**config.mk**
```make
export PLATFORM = ihp-sg13g2
export DESIGN_NAME = inv_sub_bytes_iter
export DESIGN_NICKNAME = d
export VERILOG_FILES = /design/src/rtl/inv_sub_bytes_iter.sv
export SDC_FILE = /design/constraint.sdc
export NUM_CORES = 2
export LEC_CHECK = 0
export ABC_AREA = 0
export BUFFER_PORTS_ARGS = -buffer_cell sg13g2_buf_2
export CAP_MARGIN = 0
export CORE_MARGIN = 25
export CORE_UTILIZATION = 60
export DETAILED_ROUTE_END_ITERATION = 8
export PLACE_DENSITY = 0.83
export SYNTH_ARGS = -nofsm -noshare
export SYNTH_HDL_FRONTEND = slang
export SYNTH_SLANG_ARGS = --single-unit
```
**constraint.sdc**
```tcl
create_clock -name clk -period 12 [get_ports clk]
set_input_delay 0.6 -clock clk [delete_from_list [all_inputs] [get_ports clk]]
set_output_delay 0.6 -clock clk [all_outputs]
set_load 0.02 [all_outputs]
```
**src/rtl/inv_sub_bytes_iter.sv**
```systemverilog
// Iterative AES InvSubBytes stage. A 128-bit state is latched on the input
// handshake and substituted LANES bytes per cycle, working from byte 0 (MSB)
// toward byte 15. The finished state is then presented on a registered output
// until the consumer accepts it.
//
// Handshake semantics (both sides): a transfer happens on a rising edge where
// valid and ready are both 1. in_ready is a pure function of state. out_valid
// never looks at out_ready. clear overrides everything, so an in_valid seen
// together with clear is not taken even though in_ready reads 1.
module inv_sub_bytes_iter #(
    parameter int LANES = 4
) (
    input  logic         clk,
    input  logic         rst_n,
    input  logic         clear,
    input  logic         in_valid,
    output logic         in_ready,
    input  logic [127:0] data_in,
    output logic         out_valid,
    input  logic         out_ready,
    output logic [127:0] data_out
);

    localparam int NCHUNK = 16 / LANES;
    localparam logic [3:0] LAST = 4'(NCHUNK - 1);

    // Only divisors of 16 up to 16 give a whole number of chunks per block.
    if (!(LANES == 1 || LANES == 2 || LANES == 4 || LANES == 8 || LANES == 16)) begin : g_lanes_check
        $error("inv_sub_bytes_iter: LANES must be 1, 2, 4, 8 or 16");
    end

    typedef enum logic [1:0] {
        IDLE = 2'd0,
        BUSY = 2'd1,
        DONE = 2'd2
    } state_t;

    // State is kept as a named enum so checkers can bind to it directly.
    state_t       state;
    state_t       state_next;
    logic [3:0]   cnt;
    logic [127:0] work;
    logic [127:0] work_next;

    // GF(2^8) multiply modulo x^8 + x^4 + x^3 + x + 1.
    function automatic logic [7:0] gf_mul(input logic [7:0] a, input logic [7:0] b);
        logic [7:0] p;
        logic [7:0] aa;
        p  = 8'h00;
        aa = a;
        for (int i = 0; i < 8; i++) begin
            if (b[i]) p = p ^ aa;
            aa = {aa[6:0], 1'b0} ^ (aa[7] ? 8'h1b : 8'h00);
        end
        return p;
    endfunction

    // Multiplicative inverse as x^254 (maps 0 to 0, as AES requires).
    function automatic logic [7:0] gf_inv(input logic [7:0] x);
        logic [7:0] x2, x3, x12, x15, x240, x252;
        x2   = gf_mul(x, x);
        x3   = gf_mul(x2, x);
        x12  = gf_mul(gf_mul(x3, x3), gf_mul(x3, x3));
        x15  = gf_mul(x12, x3);
        x240 = gf_mul(x15, x15);
        x240 = gf_mul(x240, x240);
        x240 = gf_mul(x240, x240);
        x240 = gf_mul(x240, x240);
        x252 = gf_mul(x240, x12);
        return gf_mul(x252, x2);
    endfunction

    // Inverse S-box: undo the affine map (b_i = s_{i+2}^s_{i+5}^s_{i+7}^0x05), then invert.
    function automatic logic [7:0] inv_sbox(input logic [7:0] s);
        logic [7:0] b;
        b = {s[1] ^ s[4] ^ s[6], s[0] ^ s[3] ^ s[5], s[7] ^ s[2] ^ s[4], s[6] ^ s[1] ^ s[3],
             s[5] ^ s[0] ^ s[2], s[4] ^ s[7] ^ s[1], s[3] ^ s[6] ^ s[0], s[2] ^ s[5] ^ s[7]}
            ^ 8'h05;
        return gf_inv(b);
    endfunction

    // Substitute the current chunk of LANES bytes in place; one S-box per lane.
    always_comb begin
        logic [3:0] pos;
        logic [6:0] lsb;
        work_next = work;
        pos       = 4'd0;
        lsb       = 7'd0;
        for (int l = 0; l < LANES; l++) begin
            pos = 4'(32'(cnt) * LANES + l);
            lsb = 7'(8 * (15 - 32'(pos)));
            work_next[lsb +: 8] = inv_sbox(work[lsb +: 8]);
        end
    end

    // State register.
    always_ff @(posedge clk or negedge rst_n) begin
        if (!rst_n) state <= IDLE;
        else        state <= state_next;
    end

    // Next-state logic; clear wins over every transition.
    always_comb begin
        state_next = state;
        if (clear) begin
            state_next = IDLE;
        end else begin
            case (state)
                IDLE:    if (in_valid) state_next = BUSY;
                BUSY:    if (cnt == LAST) state_next = DONE;
                DONE:    if (out_ready) state_next = IDLE;
                default: state_next = IDLE;
            endcase
        end
    end

    // Handshake outputs decoded from state only.
    always_comb begin
        in_ready  = (state == IDLE);
        out_valid = (state == DONE);
    end

    // Datapath: latch on accept, substitute while busy, register the final state.
    always_ff @(posedge clk or negedge rst_n) begin
        if (!rst_n) begin
            cnt      <= 4'd0;
            work     <= 128'd0;
            data_out <= 128'd0;
        end else if (clear) begin
            cnt <= 4'd0;
        end else begin
            case (state)
                IDLE: begin
                    if (in_valid) begin
                        work <= data_in;
                        cnt  <= 4'd0;
                    end
                end
                BUSY: begin
                    work <= work_next;
                    cnt  <= cnt + 4'd1;
                    if (cnt == LAST) data_out <= work_next;
                end
                default: ;
            endcase
        end
    end

endmodule

```
==> qor.txt <==
Vias in the first global route: 67300
Clk sink count: 262
Largest net degree at the start of global routing: 9
Metal3 WL: 132000 um
Drt first pass iters: 5
Startpoint type of the worst setup path: register
Worst path slowest cell: mux4_1
Syn_nets: 9922
Area delta synth->final: 8.37%
Die area: 0.233 mm^2
Clock latency on the worst-skew pair: 0.28 ns
H-tree depth: 3
RD Place Congestion: 0.608
Initial Util: 0.604
Status: complete, but fails checks
Slew @ Worst Pin: 0.626 ns
Clock buffer depth: 3
Fin nets: 11100
Synth Instances: 9789
CP Max Fanout: 8
Top FF cell, synth: dfrbpq_1
CORE AREA: 0.186 mm^2
Drt drc: 0
Max_slew headroom: 0.750
Max cap viols: 0
Mean Syn Cell Area: 11.5 um^2
Grt total ovfl: 0
Failing checks: setup timing
Hpwl dp: 252000 um
Routed vias/inst: 7.18
Synth warnings: 1
Wire length per cell: 30.3 um
CP Capture Type: register
Distinct cells, synth: 42
Final Cycle Share: 1.02
Max Fclk: 0.0820 GHz
Initial antenna violation count: 4
Metal4 wire len: 55100 um
Final Hold Fails: 0
Non-Filler Instances: 10900
I/O Pins: 263
Setup WS post-layout: -0.191 ns
Post-route Metal2 wirelength: 142000 um
R2R depth: 85
Num tapcells: 0
Worst Hold Path Cells: 2
First-pass GRT wire length: 471000 um
Clock Skew: 0.0105 ns
Post-synthesis sequential area ratio: 0.114
Antenna Cells: 0
Fraction of layout cells with a size suffix above 1: 0.0879
Post-layout min period: 12.19 ns
Hold_sp: data_out[76]
I/O Buffers: 262
Dpl cells: 10200
Critical setup path kind: reg -> reg
Clock slew at reported path FFs: 0.02 ns
Via count: 78500
Hold Crit Class: reg -> reg
Critical Path Max Stage Delay: 0.29 ns
Hold Crit Endpoint: data_out[76]
CP Data Arrival Time: 12.33 ns
Cts-stage hold buffer count: 0
CP delay by family, top: XOR/XNOR gates
CTS tree: built
Synth Register Bits: 262
Num CTS Buffers: 42
Iter 0 DRT Violations: 9296
DRT antenna net count: 0
Final Routed Wirelength: 331000 um
Unrepaired setup endpoints after global routing: yes
Die Span Y: 483 um
Root buffer cell: buf_16
All-Layer GR Usage: 0.163
Cell repeated most along the worst path: xnor2_1
Reg2Reg Capture Point: work[98]
Buf+Inv Stages, Crit Path: 18
Final Slew Violations: 0
CP required: 12.14 ns
Cell area after synthesis: 0.113 mm^2
R2R Setup Slk: -0.19 ns
# fillers: 9389
Rows: 114
Max-fanout violation count: 0
Reg2reg start: cnt[0]
Setup violators final: 48
Die X: 483 um
## cells in the mapped netlist (138+ instances only)
| cell type | count | share of area |
|---|---|---|
| xnor2_1 | 1522 | 0.20 |
| nand2_1 | 955 | 0.062 |
| mux2_1 | 239 | 0.039 |
| buf_1 | 552 | 0.036 |
| xor2_1 | 346 | 0.045 |
| a22oi_1 | 322 | 0.031 |
| and2_1 | 138 | 0.011 |
| nor2_1 | 1082 | 0.070 |
| buf_4 | 225 | 0.029 |
| nor3_1 | 229 | 0.018 |
| o21ai_1 | 929 | 0.075 |
| a221oi_1 | 187 | 0.024 |
| dfrbpq_1 | 262 | 0.11 |
| a21o_1 | 164 | 0.019 |
| buf_2 | 477 | 0.038 |
| a21oi_1 | 596 | 0.048 |
| inv_1 | 360 | 0.017 |
| nand3_1 | 385 | 0.031 |
## layer usage
metal / global-route usage / up-vias / part of all wire
Metal1: - / 34900 / -
Metal2: 0.406 / 35500 / 0.43
Metal3: 0.239 / 7816 / 0.40
Metal4: 0.0258 / 311 / 0.17
Metal5: 0.000374 / - / 0.0058
## how the worst max path moves through the flow
stage	slack [ns]	start	end	cells past startpoint
2_1_floorplan	1.47	cnt[0]	work[45]	92
3_3_place_gp	-0.26	cnt[1]	work[4]	74
3_5_place_dp	-0.69	cnt[1]	work[65]	75
4_1_cts	0.0003	cnt[0]	work[68]	79
5_1_grt	-0.65	cnt[0]	work[6]	84
6_report	-0.19	cnt[0]	work[98]	85
## sequential cells by signal, indices dropped and copies added (netlist names)
| signal | count |
|---|---|
| cnt | 4 |
| state | 2 |
| data_out | 128 |
| work | 128 |
## cell families (layout without fill, tap and decap cells)
group                  after synthesis  count (layout)  share of synthesized area
AO/OA/AOI/OAI                     2226            2226                      0.200
XOR/XNOR                          1868            1868                      0.241
buffers and inverters             1687            2827                      0.136
flip-flops                         262             262                      0.114
multiplexers                       280             280                     0.0523
AND/OR/NAND/NOR                   3466            3466                      0.257
## final cells by class
class / count / area, um^2 / area share
multi-input cells: 7840 / 85000 / 0.697
inverters: 366 / 2020 / 0.0165
clock inverters: 1 / 7.26 / 0.0000595
repair buffers: 2411 / 19900 / 0.163
flip-flops and latches: 262 / 12800 / 0.105
clock buffers: 49 / 2220 / 0.0182
## tightest hold or removal path, stage by stage, from the launching register on
cell      delay [ns]
dfrbpq_1        0.17
nand2_1         0.04
o21ai_1         0.04
## stage by stage
stage                     hold slack (ns)  setup WS [ns]  TNS [ns]   util  instance area [um^2]
after floorplan                     0.272           1.47         0      -                113000
after global placement              0.273         -0.257    -11.52  0.603                112000
after detailed placement            0.277         -0.688    -80.57  0.603                112000
after CTS                           0.284       0.000340         0  0.622                116000
after global routing                0.300         -0.649    -68.94  0.654                122000
final                               0.287         -0.191     -5.02  0.654                122000
## cell usage in the layout (no fill, tap or decap), types with 159 or more instances in the layout
cell type / Yosys / layout
nand3_1: 385 / 385
mux2_1: 239 / 233
nand2_1: 955 / 931
nor3_1: 229 / 216
a22oi_1: 322 / 322
a21oi_1: 596 / 562
a221oi_1: 187 / 187
buf_1: 552 / 1725
buf_2: 477 / 577
dfrbpq_1: 262 / 260
xnor2_1: 1522 / 1522
o21ai_1: 929 / 929
nor2_1: 1082 / 1056
xor2_1: 346 / 346
inv_1: 360 / 354
a21o_1: 164 / 159
## what timing repair did
item	CTS	global route
setup buffers	119	592
pin swaps	68	484
setup endpoints to repair	189	189
resized for setup	28	383
Power is not shown: default switching activity piles up to over one toggle a cycle in this logic, so the estimate is an artifact.
